File: config.mk
export PLATFORM = asap7
export DESIGN_NAME = mem_arbiter
export DESIGN_NICKNAME = d
export VERILOG_FILES = /design/src/rtl/brisc_pkg.sv /design/src/rtl/arb_wait_timer.sv /design/src/rtl/mem_arbiter.sv
export SDC_FILE = /design/constraint.sdc
export NUM_CORES = 1
export LEC_CHECK = 0
export BUFFER_PORTS_ARGS = -buffer_cell BUFx2_ASAP7_75t_R
export CAP_MARGIN = 30
export CORE_AREA = 0.8 0.8 12.9 13.1
export CORNER = BC
export CTS_CLUSTER_SIZE = 30
export DETAILED_ROUTE_END_ITERATION = 10
export DIE_AREA = 0 0 13.7 13.9
export PLACE_DENSITY_LB_ADDON = 0.08
export SLEW_MARGIN = 0
export SYNTH_ARGS = -nofsm -noshare
export SYNTH_HDL_FRONTEND = slang
export SYNTH_HIERARCHICAL = 1
export SYNTH_MINIMUM_KEEP_SIZE = 0
export SYNTH_SLANG_ARGS = --single-unit
File: constraint.sdc
# times in ps, capacitances in fF
create_clock -name clk -period 280 [get_ports clk]
set_input_delay 14 -clock clk [delete_from_list [all_inputs] [get_ports clk]]
set_output_delay 14 -clock clk [all_outputs]
set_load 0.5 [all_outputs]
File: src/rtl/brisc_pkg.sv
// Shared memory-interface types for the cache/memory path, plus the
// arbiter state encoding and its default timeout.
package brisc_pkg;

  localparam int ADDR_W = 32;
  localparam int DATA_W = 32;

  // Default number of owned cycles without mem_resp.ready before forced release.
  localparam int ARB_TIMEOUT_DEFAULT = 64;

  typedef struct packed {
    logic              valid;
    logic              rw;     // 1 = write (dirty write-back), 0 = read (line fill)
    logic [ADDR_W-1:0] addr;
    logic [DATA_W-1:0] data;
  } mem_req_t;

  typedef struct packed {
    logic              ready;  // one-cycle completion pulse
    logic [ADDR_W-1:0] addr;
    logic [DATA_W-1:0] data;
  } mem_resp_t;

  // One-hot owner encoding so each grant is a single state bit.
  typedef enum logic [1:0] {
    IDLE  = 2'b00,
    OWN_I = 2'b01,
    OWN_D = 2'b10
  } arb_state_e;

endpackage

File: src/rtl/arb_wait_timer.sv
// Saturating wait counter for the memory arbiter. Counts cycles while
// enabled, clears on request, and flags expiry at LIMIT-1.
module arb_wait_timer #(
  parameter int LIMIT = 64
) (
  input  logic clk,
  input  logic reset,
  input  logic clr,
  input  logic en,
  output logic expire
);

  localparam int              CNT_W   = (LIMIT > 2) ? $clog2(LIMIT) : 1;
  localparam logic [CNT_W-1:0] CNT_MAX = CNT_W'(LIMIT - 1);

  logic [CNT_W-1:0] count_r;

  // Count enabled cycles; clear has priority; hold at the terminal value.
  always_ff @(posedge clk) begin
    if (reset) begin
      count_r <= '0;
    end else if (clr) begin
      count_r <= '0;
    end else if (en && (count_r != CNT_MAX)) begin
      count_r <= count_r + CNT_W'(1);
    end else begin
      count_r <= count_r;
    end
  end

  assign expire = en && (count_r == CNT_MAX);

endmodule

File: src/rtl/mem_arbiter.sv
// Memory-port arbiter between icache and dcache. One cache owns the port for
// a whole miss sequence (optional write-back, then fill). Ownership ends on
// fill completion, requester drop, or timeout (which sets sticky timeout_err).
// Build option: define MEM_ARB_RR_EN for round-robin tie-breaking; otherwise
// fixed priority with dcache ahead of icache.
import brisc_pkg::*;

module mem_arbiter #(
  parameter int TIMEOUT_CYCLES = ARB_TIMEOUT_DEFAULT
) (
  input  logic      clk,
  input  logic      reset,
  input  mem_req_t  icache_req,
  input  mem_req_t  dcache_req,
  input  mem_resp_t mem_resp,
  output logic      icache_grant,
  output logic      dcache_grant,
  output mem_resp_t icache_resp,
  output mem_resp_t dcache_resp,
  output mem_req_t  mem_req,
  output logic      timeout_err
);

  arb_state_e state_r;
  arb_state_e state_nxt_s;
  mem_req_t   owner_req_s;
  logic       own_s;
  logic       pick_d_s;
  logic       expire_s;
  logic       timer_clr_s;
  logic       timeout_set_s;
  logic       timeout_err_r;

`ifdef MEM_ARB_RR_EN
  logic       last_d_r;   // 1 = dcache was the last cache granted
`endif

  assign own_s = (state_r == OWN_I) || (state_r == OWN_D);

  // Pick the winner among valid requesters; only used from IDLE.
  always_comb begin
    pick_d_s = 1'b0;
    if (icache_req.valid && dcache_req.valid) begin
`ifdef MEM_ARB_RR_EN
      pick_d_s = ~last_d_r;
`else
      pick_d_s = 1'b1;
`endif
    end else if (dcache_req.valid) begin
      pick_d_s = 1'b1;
    end else begin
      pick_d_s = 1'b0;
    end
  end

  // Select the owner's request; nothing is forwarded without an owner.
  always_comb begin
    owner_req_s = '0;
    case (state_r)
      OWN_I:   owner_req_s = icache_req;
      OWN_D:   owner_req_s = dcache_req;
      default: owner_req_s = '0;
    endcase
  end

  // Next-state: grant from IDLE, release on drop / fill done / timeout.
  always_comb begin
    state_nxt_s   = state_r;
    timeout_set_s = 1'b0;
    case (state_r)
      IDLE: begin
        if (icache_req.valid || dcache_req.valid) begin
          state_nxt_s = pick_d_s ? OWN_D : OWN_I;
        end else begin
          state_nxt_s = IDLE;
        end
      end
      OWN_I, OWN_D: begin
        if (!owner_req_s.valid) begin
          state_nxt_s = IDLE;
        end else if (mem_resp.ready) begin
          // A completed write-back keeps ownership for the fill read.
          state_nxt_s = owner_req_s.rw ? state_r : IDLE;
        end else if (expire_s) begin
          state_nxt_s   = IDLE;
          timeout_set_s = 1'b1;
        end else begin
          state_nxt_s = state_r;
        end
      end
      default: begin
        state_nxt_s = IDLE;
      end
    endcase
  end

  // Restart the wait count whenever not owned, on a response, or on release.
  always_comb begin
    timer_clr_s = 1'b0;
    if (!own_s || mem_resp.ready || (state_nxt_s == IDLE)) begin
      timer_clr_s = 1'b1;
    end else begin
      timer_clr_s = 1'b0;
    end
  end

  arb_wait_timer #(
    .LIMIT (TIMEOUT_CYCLES)
  ) u_wait_timer (
    .clk    (clk),
    .reset  (reset),
    .clr    (timer_clr_s),
    .en     (own_s),
    .expire (expire_s)
  );

  // Ownership state register.
  always_ff @(posedge clk) begin
    if (reset) begin
      state_r <= IDLE;
    end else begin
      state_r <= state_nxt_s;
    end
  end

  // Sticky timeout flag, cleared only by reset.
  always_ff @(posedge clk) begin
    if (reset) begin
      timeout_err_r <= 1'b0;
    end else if (timeout_set_s) begin
      timeout_err_r <= 1'b1;
    end else begin
      timeout_err_r <= timeout_err_r;
    end
  end

`ifdef MEM_ARB_RR_EN
  // Remember the last owner so the other cache wins the next tie; after
  // reset icache is favoured.
  always_ff @(posedge clk) begin
    if (reset) begin
      last_d_r <= 1'b1;
    end else if ((state_r == IDLE) && (state_nxt_s != IDLE)) begin
      last_d_r <= pick_d_s;
    end else begin
      last_d_r <= last_d_r;
    end
  end
`endif

  assign icache_grant = (state_r == OWN_I);
  assign dcache_grant = (state_r == OWN_D);
  assign mem_req      = owner_req_s;
  assign timeout_err  = timeout_err_r;

  // Route the response; ready reaches only the owner and never during reset.
  always_comb begin
    icache_resp       = mem_resp;
    dcache_resp       = mem_resp;
    icache_resp.ready = mem_resp.ready & icache_grant & ~reset;
    dcache_resp.ready = mem_resp.ready & dcache_grant & ~reset;
  end

endmodule

File: asap7_excerpts/config.mk
# Some lines of asap7/config.mk
# A value set with ?= is a default, which the design's own settings replace.
export DONT_USE_CELLS          = *x1p*_ASAP7* *xp*_ASAP7*
export DONT_USE_CELLS          += SDF* ICG*
export MIN_ROUTING_LAYER       ?= M2
export MIN_CLK_ROUTING_LAYER   ?= M4
export MAX_ROUTING_LAYER       ?= M7
File: asap7_excerpts/tech.lef
# Some lines of asap7/lef/asap7_tech_1x_201209.lef
LAYER M2
  TYPE ROUTING ;
  DIRECTION HORIZONTAL ;
  WIDTH 0.018 ;
  PITCH 0.045 0.036 ;
END M2
LAYER M3
  TYPE ROUTING ;
  DIRECTION VERTICAL ;
  PITCH 0.036 ;
  WIDTH 0.018 ;
END M3
LAYER M4
  TYPE ROUTING ;
  DIRECTION HORIZONTAL ;
  PITCH 0.048 ;
  WIDTH 0.024 ;
END M4
LAYER M5
  TYPE ROUTING ;
  DIRECTION VERTICAL ;
  PITCH 0.048 ;
  WIDTH 0.024 ;
END M5
LAYER M6
  TYPE ROUTING ;
  DIRECTION HORIZONTAL ;
  PITCH 0.064 ;
  WIDTH 0.032 ;
END M6
LAYER M7
  TYPE ROUTING ;
  DIRECTION VERTICAL ;
  PITCH 0.064 ;
  WIDTH 0.032 ;
  TYPE ROUTING ;
  DIRECTION VERTICAL ;
END M7
# Some lines of asap7/lef/asap7sc7p5t_28_R_1x_220121a.lef
SITE asap7sc7p5t
  CLASS CORE ;
  SIZE 0.054 BY 0.270 ;
END asap7sc7p5t
File: asap7_excerpts/setRC.tcl
# Some lines of asap7/setRC.tcl
# kohm/um and fF/um, for estimates until the routed wires are extracted.
set_layer_rc -layer M2 -resistance 4.62311E-02 -capacitance 1.84542E-01
set_layer_rc -layer M3 -resistance 3.63251E-02 -capacitance 1.53955E-01
set_layer_rc -layer M4 -resistance 2.03083E-02 -capacitance 1.89434E-01
set_layer_rc -layer M5 -resistance 1.93005E-02 -capacitance 1.71593E-01
set_layer_rc -layer M6 -resistance 1.18619E-02 -capacitance 1.76146E-01
set_layer_rc -layer M7 -resistance 1.25311E-02 -capacitance 1.47030E-01
set_wire_rc -signal -resistance 3.23151E-02 -capacitance 1.73323E-01
set_wire_rc -clock -resistance 5.13971E-02 -capacitance 1.44549E-01
File: asap7_excerpts/cells.lib
/* Parts of the Liberty data used for synthesis and timing (excerpt, values as in the source). It
   holds, for a selection of cell families, the type with the most instances after synthesis (run
   1). Some cells of the worst setup path after layout (run 1) are included. Some of that path's
   arcs have their delay table, with only the index points near the path's slews and loads. The
   other tables are samples, cut to their first index points. All files have the units and
   conditions of the first. Everything else is left out. */
/* asap7/lib/NLDM/asap7sc7p5t_AO_RVT_FF_nldm_211120.lib.gz */
library (asap7sc7p5t_AO_RVT_FF_nldm_211120) {
  delay_model : table_lookup;
  capacitive_load_unit (1,ff);
  leakage_power_unit : "1pW";
  time_unit : "1ps";
  voltage_unit : "1V";
  nom_temperature : 0;
  nom_voltage : 0.77;
  operating_conditions (PVT_0P77V_0C) {
    process : 1;
    temperature : 0;
    voltage : 0.77;
  }
  power_lut_template (power_template_7x7_x1) {
    variable_1 : input_transition_time;
    variable_2 : total_output_net_capacitance;
  }
  cell (AO22x1_ASAP7_75t_R) {
    area : 0.13122;
    leakage_power () {
      value : 71.8776;
    }
    pin (Y) {
      direction : output;
      function : "(A1 * A2) + (B1 * B2)";
      internal_power () {
        related_pin : "B2";
        when : "(!A1 * !A2 * B1)";
        rise_power (power_template_7x7_x1) {
          index_1 ("5, 10, 20");
          index_2 ("0.72, 1.44, 2.88");
          values ( \
            "0.130916, 0.136269, 0.142077", \
            "0.126474, 0.131515, 0.137393", \
            "0.122539, 0.12591, 0.13069" \
          );
        }
      }
    }
    pin (A1) {
      direction : input;
      capacitance : 0.415121;
    }
    pin (A2) {
      direction : input;
      capacitance : 0.451093;
    }
    pin (B1) {
      direction : input;
      capacitance : 0.439486;
    }
    pin (B2) {
      direction : input;
      capacitance : 0.466129;
    }
  }
}
/* asap7/lib/NLDM/asap7sc7p5t_INVBUF_RVT_FF_nldm_220122.lib.gz */
library (asap7sc7p5t_INVBUF_RVT_FF_nldm_211120) {
  lu_table_template (delay_template_7x7_x1) {
    variable_1 : input_net_transition;
    variable_2 : total_output_net_capacitance;
  }
  power_lut_template (power_template_7x7_x1) {
    variable_1 : input_transition_time;
    variable_2 : total_output_net_capacitance;
  }
  cell (BUFx2_ASAP7_75t_R) {
    area : 0.0729;
    leakage_power () {
      value : 86.9786;
    }
    pin (Y) {
      direction : output;
      function : "A";
      timing () {
        related_pin : "A";
        timing_sense : positive_unate;
        timing_type : combinational;
        cell_rise (delay_template_7x7_x1) {
          index_1 ("10, 20");
          index_2 ("1.44, 2.88, 5.76");
          values ( \
            "14.375, 16.6819, 20.7855", \
            "17.1077, 19.4002, 23.4934" \
          );
        }
      }
      internal_power () {
        related_pin : "A";
        rise_power (power_template_7x7_x1) {
          index_1 ("5, 10, 20");
          index_2 ("1.44, 2.88, 5.76");
          values ( \
            "0.225307, 0.235589, 0.246502", \
            "0.218563, 0.227516, 0.237905", \
            "0.212837, 0.219092, 0.224657" \
          );
        }
      }
    }
    pin (A) {
      direction : input;
      capacitance : 0.577042;
    }
  }
  cell (INVx2_ASAP7_75t_R) {
    area : 0.05832;
    pin (Y) {
      direction : output;
      function : "!A";
      timing () {
        related_pin : "A";
        timing_sense : negative_unate;
        timing_type : combinational;
        cell_rise (delay_template_7x7_x1) {
          index_1 ("20, 40, 80");
          index_2 ("1.44, 2.88, 5.76");
          values ( \
            "8.25895, 11.2629, 15.8389", \
            "10.978, 14.9511, 21.1601", \
            "14.7425, 20.1642, 28.4331" \
          );
        }
      }
    }
    pin (A) {
      direction : input;
      capacitance : 1.32045;
    }
  }
}
/* asap7/lib/NLDM/asap7sc7p5t_SIMPLE_RVT_FF_nldm_211120.lib.gz */
library (asap7sc7p5t_SIMPLE_RVT_FF_nldm_250407) {
  lu_table_template (delay_template_7x7) {
    variable_1 : input_net_transition;
    variable_2 : total_output_net_capacitance;
  }
  cell (AND2x4_ASAP7_75t_R) {
    area : 0.1458;
    pin (Y) {
      direction : output;
      function : "(A * B)";
      timing () {
        related_pin : "B";
        timing_sense : positive_unate;
        timing_type : combinational;
        cell_rise (delay_template_7x7) {
          index_1 ("10, 20");
          index_2 ("2.88, 5.76, 11.52");
          values ( \
            "15.5063, 17.9984, 22.314", \
            "18.0845, 20.5913, 24.9055" \
          );
        }
      }
    }
    pin (A) {
      direction : input;
      capacitance : 1.12829;
    }
    pin (B) {
      direction : input;
      capacitance : 1.0873;
    }
  }
  cell (AND3x1_ASAP7_75t_R) {
    area : 0.08748;
    cell_leakage_power : 64.4823;
    leakage_power () {
      value : 64.4823;
    }
    pin (Y) {
      direction : output;
      function : "(A * B * C)";
    }
    pin (A) {
      direction : input;
      capacitance : 0.653322;
    }
    pin (B) {
      direction : input;
      capacitance : 0.612447;
    }
    pin (C) {
      direction : input;
      capacitance : 0.645417;
    }
  }
}
/* asap7/lib/NLDM/asap7sc7p5t_SEQ_RVT_FF_nldm_220123.lib */
library (asap7sc7p5t_SEQ_RVT_FF_nldm_220123) {
  lu_table_template (delay_template_7x7) {
    variable_1 : input_net_transition;
    variable_2 : total_output_net_capacitance;
  }
  cell (DFFHQNx1_ASAP7_75t_R) {
    area : 0.2916;
    pin (QN) {
      direction : output;
      function : "IQN";
      timing () {
        related_pin : "CLK";
        timing_sense : non_unate;
        timing_type : rising_edge;
        cell_fall (delay_template_7x7) {
          index_1 ("5, 10, 20");
          index_2 ("5.76, 11.52");
          values ( \
            "50.4255, 65.2031", \
            "51.954, 66.7169", \
            "54.6668, 69.46" \
          );
        }
      }
    }
    pin (CLK) {
      direction : input;
      capacitance : 0.52201;
    }
    pin (D) {
      direction : input;
      capacitance : 0.62135;
    }
    ff (IQN,IQNN) {
      clocked_on : "CLK";
      next_state : "!D";
    }
  }
}
Cells and area after synthesis (run 1), for the excerpt's cell types
- instances and area (cell ; count ; total area (um^2)):
    BUFx2 ; 137 ; 9.987
    AO22x1 ; 43 ; 5.642
    AND3x1 ; 10 ; 0.875
    DFFHQNx1 ; 9 ; 2.624
    AND2x4 ; 2 ; 0.292
    INVx2 ; 2 ; 0.117
    other types (21) ; 72 ; 8.661
    total ; 275 ; 28.198

Cell delays on the worst setup path of the routed design (run 1)
With extracted wires. A load is pins plus wire; the timer also models wire resistance, so a delay can differ from the table's value at that load.
- path type: register to output
- launch clock arrival: 34.4 ps
- arc by arc (cell ; pins ; edge in and out ; input wire delay (ps) ; slew at the input (ps) ; fanout ; load capacitance (fF) ; cell delay (ps) ; output arrival (ps)):
    DFFHQNx1 ; CLK->QN ; rise->fall ; 0.0 ; 10.0 ; 7 ; 6.34 ; 53.2 ; 87.5
    INVx2 ; A->Y ; fall->rise ; 0.3 ; 42.4 ; 3 ; 2.64 ; 14.5 ; 102.3
    AND2x4 ; B->Y ; rise->rise ; 0.2 ; 17.8 ; 2 ; 1.36 ; 16.2 ; 118.7
    BUFx3 ; A->Y ; rise->rise ; 0.1 ; 6.8 ; 68 ; 45.27 ; 32.5 ; 151.2
    AO22x1 ; A2->Y ; rise->rise ; 40.2 ; 155.7 ; 1 ; 1.37 ; 39.1 ; 230.5
    BUFx2 ; A->Y ; rise->rise ; 0.2 ; 15.6 ; 1 ; 0.82 ; 14.9 ; 245.6
- arrival: 245.7 ps
- required time: 266.0 ps
- setup slack: 20.3 ps

==> results of run 1 <==
sequential cells by signal, summed over array words and instances (netlist names):
signal and cells:
u_wait_timer/count_r 6, timeout_err 1, state_r 2
final cells by class:
| cell class | instances | area, sq um |
|---|---|---|
| multi-input cells | 111 | 13.6 |
| well taps | 90 | 2.62 |
| clock buffers | 4 | 0.379 |
| flip-flops and latches | 9 | 2.62 |
| inverters | 11 | 0.539 |
| repair buffers | 209 | 15.3 |
| fillers | 702 | 111 |
cell usage after synthesis, drive strengths merged:
cell    number  area (sq um)
NOR3         1         0.160
AND2         3         0.379
DFFHQN       9          2.62
OR2          3         0.262
OR4          3         0.306
OR3          2         0.175
INV         11         0.539
AO22        64          8.70
OA21         6         0.612
BUF        144          11.4
OA211        3         0.350
NOR2         4         0.350
AND3        10         0.875
NAND3        2         0.452
AND4         3         0.321
OAI21        2         0.233
AO21         4         0.350
NAND2        1        0.0875
cells in the final DEF, fill, tap and decap left out:
master / Yosys / routed
BUFx2: 137 / 208
AO22x1: 43 / 43
AO22x2: 21 / 21
AND3x1: 10 / 10
DFFHQNx1: 9 / 9
INVx1: 8 / 8
OA21x2: 6 / 6
AO21x1: 4 / 4
NOR2x1: 4 / 4
OR2x2: 3 / 3
OA211x2: 3 / 3
BUFx4: 0 / 3
OR4x1: 3 / 3
INVx2: 2 / 2
AND2x4: 2 / 2
OR3x1: 2 / 2
AND4x1: 2 / 2
BUFx3: 0 / 2
OAI21x1: 2 / 2
INVx3: 1 / 1
NAND3x2: 1 / 1
AND4x2: 1 / 1
AND2x2: 1 / 1
NAND3x1: 1 / 1
NAND2x1: 1 / 1
NOR3x1: 1 / 1
logic make-up after synthesis:
kind of cell           synth area share, %
AOI/OAI and AO/OA                     36.3
buffers and inverters                 42.4
DFF                                   9.31
and+or+nand+nor                       11.9
worst max-delay path by stage:
stage / to / slack [ps] / from
detailed placement: u_wait_timer/count_r[3] / 28 / state_r[0]
global route: mem_req[17] / 11 / state_r[0]
finish: mem_req[8] / 20 / state_r[0]
floorplan: u_wait_timer/count_r[2] / 12 / state_r[0]
global placement: u_wait_timer/count_r[3] / 28 / state_r[0]
CTS: u_wait_timer/count_r[2] / 34 / state_r[0]
per-layer routing:
layer  GRT usage, %  wire [microns]
M7                0               0
M6             1.01              16
M5             5.45             177
M4             7.03             237
M3             8.80             339
M2             11.5             332
power groups by stage:
stage	Sequential [mW]	Combinational (mW)	Clock, mW
after global routing	0.0506	0.119	0.0504
final	0.0506	0.112	0.0470
after global placement	0.0520	0.113	0
after floorplan	0.0519	0.0861	0
after detailed placement	0.0520	0.113	0
after CTS	0.0506	0.114	0.0483
through the flow:
stage               std cells  hold slack, ps  power [mW]  worst slack (ps)
finish                    434            4.35       0.210              20.3
floorplan                 275            14.1       0.138              11.7
CTS                       434            3.77       0.212              34.2
global route              434            4.17       0.220              11.4
global placement          428            28.0       0.165              27.7
detailed placement        428            28.0       0.165              28.0
worst max-delay path: stages, from the launching register on:
cell      delay (ps)
DFFHQNx1          53
INVx2             14
AND2x4            16
BUFx3             32
AO22x1            39
BUFx2             15
==> run_results.csv, run 1 <==
group,metric,value,unit
status,outcome,"finished clean",
power,p_sw,57.2,uW
worst_setup_path,endpoint_kind,"output pin",
layout,finalNetCount,544,
placement,dp_hpwl,932,microns
worst_hold_path,min_path_cells,3,
placement,portBuffers,205,
synthesis,syn-cell-area,28.2,sq um
floorplan,die_x,13.7,microns
power,ir_drop,0.00169,V
cts,cts_tree,"done",
grt,overflow,0,
sta,fin_crit_sh,92.8,%
cts,htreeDepth,1,
synthesis,synth-seq-cells,9,
placement,place_area,34.5,sq um
cts,cts_max_path_buffers,2,
job,drv_cap,0,
drt,drtIter0Drc,68,
power,p_clk_share,22.4,%
worst_setup_path,path_max_fanout,68,
power,power.share.sequential,24.1,%
floorplan,start_util,19.3,%
drt,firstDrtPassIters,4,
cts,clkTransAtPathRegs,10,ps
drt,routedWlPerCell,2.54,microns
synthesis,ys_warn_count,33,
worst_setup_path,rr_endpoint,"u_wait_timer/count_r[3]",
worst_hold_path,hold_path_class,"in -> reg",
cts,cts_resized,0,
sta,maxSlewViolCount,0,
cts,ctsHoldBuffers,2,
drt,vias,2782,
grt,grt_pass1_vias,2607,
worst_setup_path,worstPathRequired,266,ps
power,internal-power,153,uW
worst_setup_path,setup.worst_path.class,"reg -> out",
worst_hold_path,worstHoldStart,"icache_req[65]",
synthesis,yosysUniqueCellTypes,27,
sta,fmax,3850,MHz
drt,viasPerCell,6.41,
layout,areaGrowthSynthToFinish,24.3,%
drt,final_antenna_net_count,0,
floorplan,io_pins,398,
drt,finalWirelength,1100,microns
sta,hold_viol,0,
grt,grt_pass1_wl,1550,microns
synthesis,syn_nets,474,
worst_setup_path,reg2reg_slack,34,ps
cts,cts_root_buf,"BUFx4",
layout,post-route-util,24.0,%
sta,tns,0,ps
floorplan,core_area,146,sq um
worst_setup_path,cp-start-kind,"flop",
power,power.density,5990,nW/um^2
sta,period_needed,260,ps
worst_setup_path,cp.arrival,246,ps
grt,grt_start_max_net_pins,69,
synthesis,ys_seq_area_share,9.31,%
floorplan,fp.dieH,13.9,microns
grt,grt_usage,6.53,%
cts,cts_inserted_buffers,3,
worst_hold_path,whs_endpoint,"state_r[0]",
sta,rsz0062_at_grt,"no",
sta,skew,1.25,ps
power,switching_share,27.2,%
cts,cts_sinks,9,
worst_setup_path,r2r.worst_path.cells,10,
sta,worst_pin_slew,157,ps
layout,stdcell_area,35.1,sq um
cts,clk_latency,35,ps
placement,routabilityCongestion,0.575,
power,p_leak,20.0,nW
worst_setup_path,reg2reg_from,"state_r[0]",
cts,post-cts-setup-buffer-count,0,
layout,layout-drive-gt1-share,73.8,%
floorplan,rows,45,
sta,setup_violations,0,
synthesis,synth.avg_cell_area,0.103,sq um
layout,diodes,0,
power,combPwrFrac,53.5,%
sta,relSlewSlack,51.1,%
drt,post-route-drc-count,0,
synthesis,netlist_instances,275,
floorplan,dieArea,190,sq um
No activity file was read; power rests on OpenSTA's default activity.
==> inputs of run 2 (changes only) <==
--- a/config.mk
+++ b/config.mk
@@ -12,7 +12,7 @@
 export CTS_CLUSTER_SIZE = 30
 export DETAILED_ROUTE_END_ITERATION = 10
 export DIE_AREA = 0 0 13.7 13.9
-export PLACE_DENSITY_LB_ADDON = 0.08
+export PLACE_DENSITY_LB_ADDON = 0.2
 export SLEW_MARGIN = 0
 export SYNTH_ARGS = -nofsm -noshare
 export SYNTH_HDL_FRONTEND = slang
==> run 2 against run 1 <==
Effect of this change: sequential cell count unchanged; first-iteration DRC count shrank 47%; clock power increased by 3%; largest power group unchanged.
==> run_results.csv, run 2 (synthesis gave the netlist of run 1 again) <==
group,metric,value,unit
power,ir_drop,0.00220,V
sta,rsz0062_at_grt,"no",
layout,post-route-util,24.0,%
cts,cts_inserted_buffers,3,
power,total_power,212,uW
drt,firstDrtPassIters,2,
grt,m3_usage,8.98,%
drt,finalWirelength,966,microns
layout,finalNetCount,544,
grt,gr-usage-m2,10.7,%
power,switching_share,27.5,%
drt,routedWlPerCell,2.23,microns
cts,cts_sinks,9,
layout,most-common-layout-cells,"208 x BUFx2, 43 x AO22x1, 21 x AO22x2",
drt,post-route-drc-count,0,
worst_setup_path,endpoint_kind,"output pin",
sta,relSlewSlack,38.2,%
sta,hold_viol,0,
layout,layout_commonest_cell,"BUFx2",
layout,nFillCells,646,
floorplan,die_x,13.7,microns
sta,fmax,3670,MHz
status,outcome,"finished clean",
drt,final_antenna_net_count,0,
worst_setup_path,path_max_fanout,67,
floorplan,io_pins,398,
sta,worst_pin_slew,198,ps
sta,setup_violations,0,
layout,layout-drive-gt1-share,73.8,%
floorplan,rows,45,
drt,viasPerCell,6.33,
sta,skew,0.939,ps
grt,grt_pass1_vias,2699,
grt,overflow,0,
sta,hold_ws,4.27,ps
cts,clkTransAtPathRegs,11,ps
cts,post-cts-setup-buffer-count,0,
cts,clk_latency,35,ps
grt,m4_usage,4.24,%
placement,post-place-ws,28.6,ps
layout,diodes,0,
power,p_leak,20.0,nW
worst_setup_path,worstPathRequired,266,ps
worst_hold_path,hold_path_class,"in -> reg",
cts,cts_root_buf,"BUFx4",
cts,cts_tree,"done",
power,power.density,6060,nW/um^2
placement,routabilityCongestion,0.575,
grt,grt_pass1_wl,1410,microns
floorplan,core_area,146,sq um
floorplan,fp.dieH,13.9,microns
grt,grt_usage,5.77,%
power,p_clk_share,22.8,%
power,p_sw,58.4,uW
cts,cts_resized,0,
drt,drtIter0Drc,36,
worst_setup_path,cp-start-kind,"flop",
layout,largest_register,"u_wait_timer/count_r",
grt,grt_start_max_net_pins,69,
placement,dp_hpwl,824,microns
placement,portBuffers,205,
layout,areaGrowthSynthToFinish,24.3,%
sta,fin_crit_sh,97.4,%
power,internal-power,154,uW
worst_setup_path,cp.arrival,259,ps
sta,worst_slack,7.26,ps
sta,period_needed,273,ps
floorplan,start_util,19.3,%
layout,largest_register_ff_count,6,
cts,cts_max_path_buffers,2,
floorplan,dieArea,190,sq um
power,power.share.sequential,23.8,%
job,drv_cap,0,
worst_setup_path,setup.worst_path.class,"reg -> out",
power,combPwrFrac,53.4,%
drt,vias,2747,
sta,maxSlewViolCount,0,
cts,htreeDepth,1,
sta,tns,0,ps
grt,grt_busiest_layer,"M2",
[run 2: worst paths after layout]
path                            slack, ps                       to  cells after the start           start
worst max-delay path                    7               mem_req[8]                      5      state_r[1]
worst min-delay path                    4               state_r[0]                      3  icache_req[65]
worst max register to register         35  u_wait_timer/count_r[2]                     10      state_r[0]
worst min register to register         47              timeout_err                      2     timeout_err
[run 2: layout make-up]
cell class,count,area (sq um),share of cell area [%]
multi-input cells,111,13.6,38.9
repair buffers,209,15.3,43.6
clock buffers,4,0.379,1.08
inverters,11,0.539,1.54
flip-flops and latches,9,2.62,7.49
well taps,90,2.62,7.49
[run 2: worst max-delay path, stage by stage (launching register included)]
cell and delay [ps]:
DFFHQNx1 54, INVx3 12, AND2x4 17, BUFx3 23
AO22x1 47, BUFx2 15
[run 2: power by group through the flow]
stage / combinational [mW] / sequential [mW] / clock [mW]
after global placement: 0.112 / 0.0520 / 0
after global routing: 0.118 / 0.0506 / 0.0515
after detailed placement: 0.112 / 0.0520 / 0
after floorplan: 0.0861 / 0.0519 / 0
after CTS: 0.113 / 0.0506 / 0.0491
final: 0.113 / 0.0506 / 0.0483
[run 2: metal layers]
layer  wire [microns]  share of wire, %
M2                315                33
M3                324                34
M4                163                17
M5                136                14
M6                 25               2.6
M7                  0                 0
[run 2: repair_timing]
| item | CTS | global route |
|---|---|---|
| endpoints found under the hold margin | 2 | 0 |
| endpoints found under the setup margin | 0 | 0 |
| hold buffers | 2 | 0 |
[run 2: through the flow]
step,cells,cell area (sq um)
final,434,35.1
after global routing,434,35.1
after CTS,434,35.1
after detailed placement,428,34.5
after global placement,428,34.5
after floorplan,275,28.2
==> inputs of run 3 (changes only) <==
--- a/config.mk
+++ b/config.mk
@@ -7,11 +7,11 @@
 export LEC_CHECK = 0
 export BUFFER_PORTS_ARGS = -buffer_cell BUFx2_ASAP7_75t_R
 export CAP_MARGIN = 30
-export CORE_AREA = 0.8 0.8 12.9 13.1
+export CORE_AREA = 0.8 0.8 12.8 13
 export CORNER = BC
 export CTS_CLUSTER_SIZE = 30
 export DETAILED_ROUTE_END_ITERATION = 10
-export DIE_AREA = 0 0 13.7 13.9
+export DIE_AREA = 0 0 13.6 13.8
 export PLACE_DENSITY_LB_ADDON = 0.2
 export SLEW_MARGIN = 0
 export SYNTH_ARGS = -nofsm -noshare
==> constraint.sdc (replaced) <==
# times in ps, capacitances in fF
create_clock -name clk -period 250 [get_ports clk]
set_input_delay 12.5 -clock clk [delete_from_list [all_inputs] [get_ports clk]]
set_output_delay 12.5 -clock clk [all_outputs]
set_load 0.5 [all_outputs]
==> run 3 against run 2 <==
Effect of this change: die area down 1.4%; clock-buffer cell count unchanged; sequential share of layout area about the same; highest routed layer unchanged; worst hold slack worse by 3.3 ps; wire length up 7.7%; first-iteration DRC count up 31%; largest cell class unchanged; global-route usage up 0.32 points; clock power up 13%; critical path type unchanged.
==> run_results.csv, run 3 (synthesis gave the netlist of run 1 again) <==
group,metric,value,unit
status,outcome,"finished clean",
cts,htreeDepth,1,
grt,grt_start_max_net_pins,69,
power,p_clk_share,22.9,%
worst_hold_path,hold_path_class,"in -> reg",
power,p_sw,67.3,uW
cts,cts_root_buf,"BUFx4",
drt,finalWirelength,1040,microns
floorplan,die_x,13.6,microns
drt,final_antenna_net_count,0,
worst_setup_path,worstPathRequired,238,ps
floorplan,start_util,19.4,%
sta,relSlewSlack,61.9,%
layout,stdcell_area,35.3,sq um
power,power.share.sequential,23.7,%
drt,drtIter0Drc,47,
sta,fmax,4130,MHz
worst_setup_path,slowest_stage,"DFFHQNx2",
sta,worst_pin_slew,122,ps
sta,setup_violations,0,
cts,ctsHoldBuffers,2,
sta,rsz0062_at_grt,"no",
power,power.density,6780,nW/um^2
drt,post-route-drc-count,0,
layout,most-common-layout-cells,"208 x BUFx2, 43 x AO22x1, 21 x AO22x2",
layout,largest_register_ff_count,6,
layout,largest_register,"u_wait_timer/count_r",
floorplan,rows,45,
worst_setup_path,path_cells,"INVx3 > AND2x4 > BUFx3 > AO22x1 > BUFx2",
worst_setup_path,path_delay_family,"buffers and inverters",
layout,finalNetCount,545,
grt,grt_usage,6.09,%
floorplan,core_area,146,sq um
sta,tns,0,ps
layout,seq_area,2.65,sq um
worst_setup_path,reg2reg_slack,26,ps
floorplan,fp.dieH,13.8,microns
sta,period_needed,242,ps
drt,firstDrtPassIters,2,
layout,areaGrowthSynthToFinish,25.2,%
job,drv_cap,0,
placement,dp_hpwl,881,microns
worst_setup_path,cp.arrival,229,ps
layout,layout-drive-gt1-share,75.1,%
cts,cts_sinks,9,
layout,post-route-util,24.2,%
worst_setup_path,setup.worst_path.class,"reg -> out",
placement,portBuffers,205,
power,ir_drop,0.00204,V
grt,grt_pass1_wl,1460,microns
worst_setup_path,cp-start-kind,"flop",
grt,grt_pass1_vias,2801,
sta,fin_crit_sh,96.7,%
grt,overflow,0,
worst_setup_path,max_stage_delay,52,ps
worst_setup_path,path_max_fanout,67,
placement,routabilityCongestion,0.586,
drt,routedWlPerCell,2.39,microns
sta,hold_viol,0,
cts,cts_max_path_buffers,2,
sta,maxSlewViolCount,0,
power,switching_share,28.1,%
layout,layout_commonest_cell,"BUFx2",
power,p_leak,20.3,nW
layout,multi_input_area,13.7,sq um
layout,diodes,0,
cts,cts_tree,"done",
sta,skew,0.975,ps
placement,place_area,34.8,sq um
worst_setup_path,endpoint_kind,"output pin",
worst_setup_path,path_buf_inv,3,
cts,clk_latency,35,ps
layout,nFillCells,679,
power,internal-power,172,uW
drt,viasPerCell,6.49,
cts,cts_resized,0,
power,combPwrFrac,53.4,%
cts,post-cts-setup-buffer-count,0,
floorplan,dieArea,188,sq um
cts,cts_inserted_buffers,3,
cts,clkTransAtPathRegs,11,ps
drt,vias,2823,
floorplan,io_pins,398,
[run 3: changes by cell type in the layout (fill, tap and decap cells not counted)]
cell,delta
AO21x1,-1
DFFHQNx2,+2
NOR2x1,-1
AO21x2,+1
NOR2x2,+1
BUFx6f,+1
DFFHQNx1,-2
[run 3: worst paths after layout]
| kind | to | start | depth (start not counted) |
|---|---|---|---|
| max | mem_req[4] | state_r[1] | 5 |
| min | u_wait_timer/count_r[1] | reset | 3 |
| max reg2reg | u_wait_timer/count_r[3] | u_wait_timer/count_r[0] | 9 |
| min reg2reg | timeout_err | timeout_err | 2 |
[run 3: final cells by class]
cell class	instances	share of cell area (%)
multi-input combinational	111	38.8
clock buffer	4	1.07
sequential	9	7.52
timing repair buffer	210	43.7
inverter	11	1.53
tap	90	7.43
[run 3: power groups by stage]
| stage | registers [mW] | clock network (mW) | logic [mW] |
|---|---|---|---|
| 2_1_floorplan | 0.0583 | 0 | 0.0981 |
| 3_3_place_gp | 0.0584 | 0 | 0.128 |
| 3_5_place_dp | 0.0584 | 0 | 0.128 |
| 4_1_cts | 0.0568 | 0.0551 | 0.129 |
| 5_1_grt | 0.0568 | 0.0581 | 0.134 |
| 6_report | 0.0568 | 0.0547 | 0.128 |
[run 3: metal layers]
| layer | GRT usage [%] | vias up | wire length [microns] |
|---|---|---|---|
| M7 | 0 | - | 0 |
| M6 | 0.640 | 0 | 8 |
| M5 | 4.86 | 32 | 163 |
| M4 | 5.39 | 316 | 205 |
| M3 | 9.83 | 274 | 367 |
| M2 | 10.3 | 1220 | 295 |
| M1 | - | 981 | - |
[run 3: worst min-delay path, stage by stage]
cell and delay (ps):
BUFx2 12, NOR2x2 10, AND3x1 12
[run 3: per-stage QoR]
stage	instances	setup WS (ps)	power (mW)	hold WS (ps)
after floorplan	275	1.28	0.156	14.0
after global placement	429	23.3	0.186	25.0
after detailed placement	429	22.8	0.186	25.0
after CTS	435	16.5	0.241	0.617
after global routing	435	3.82	0.249	1.68
final	435	8.13	0.239	0.985
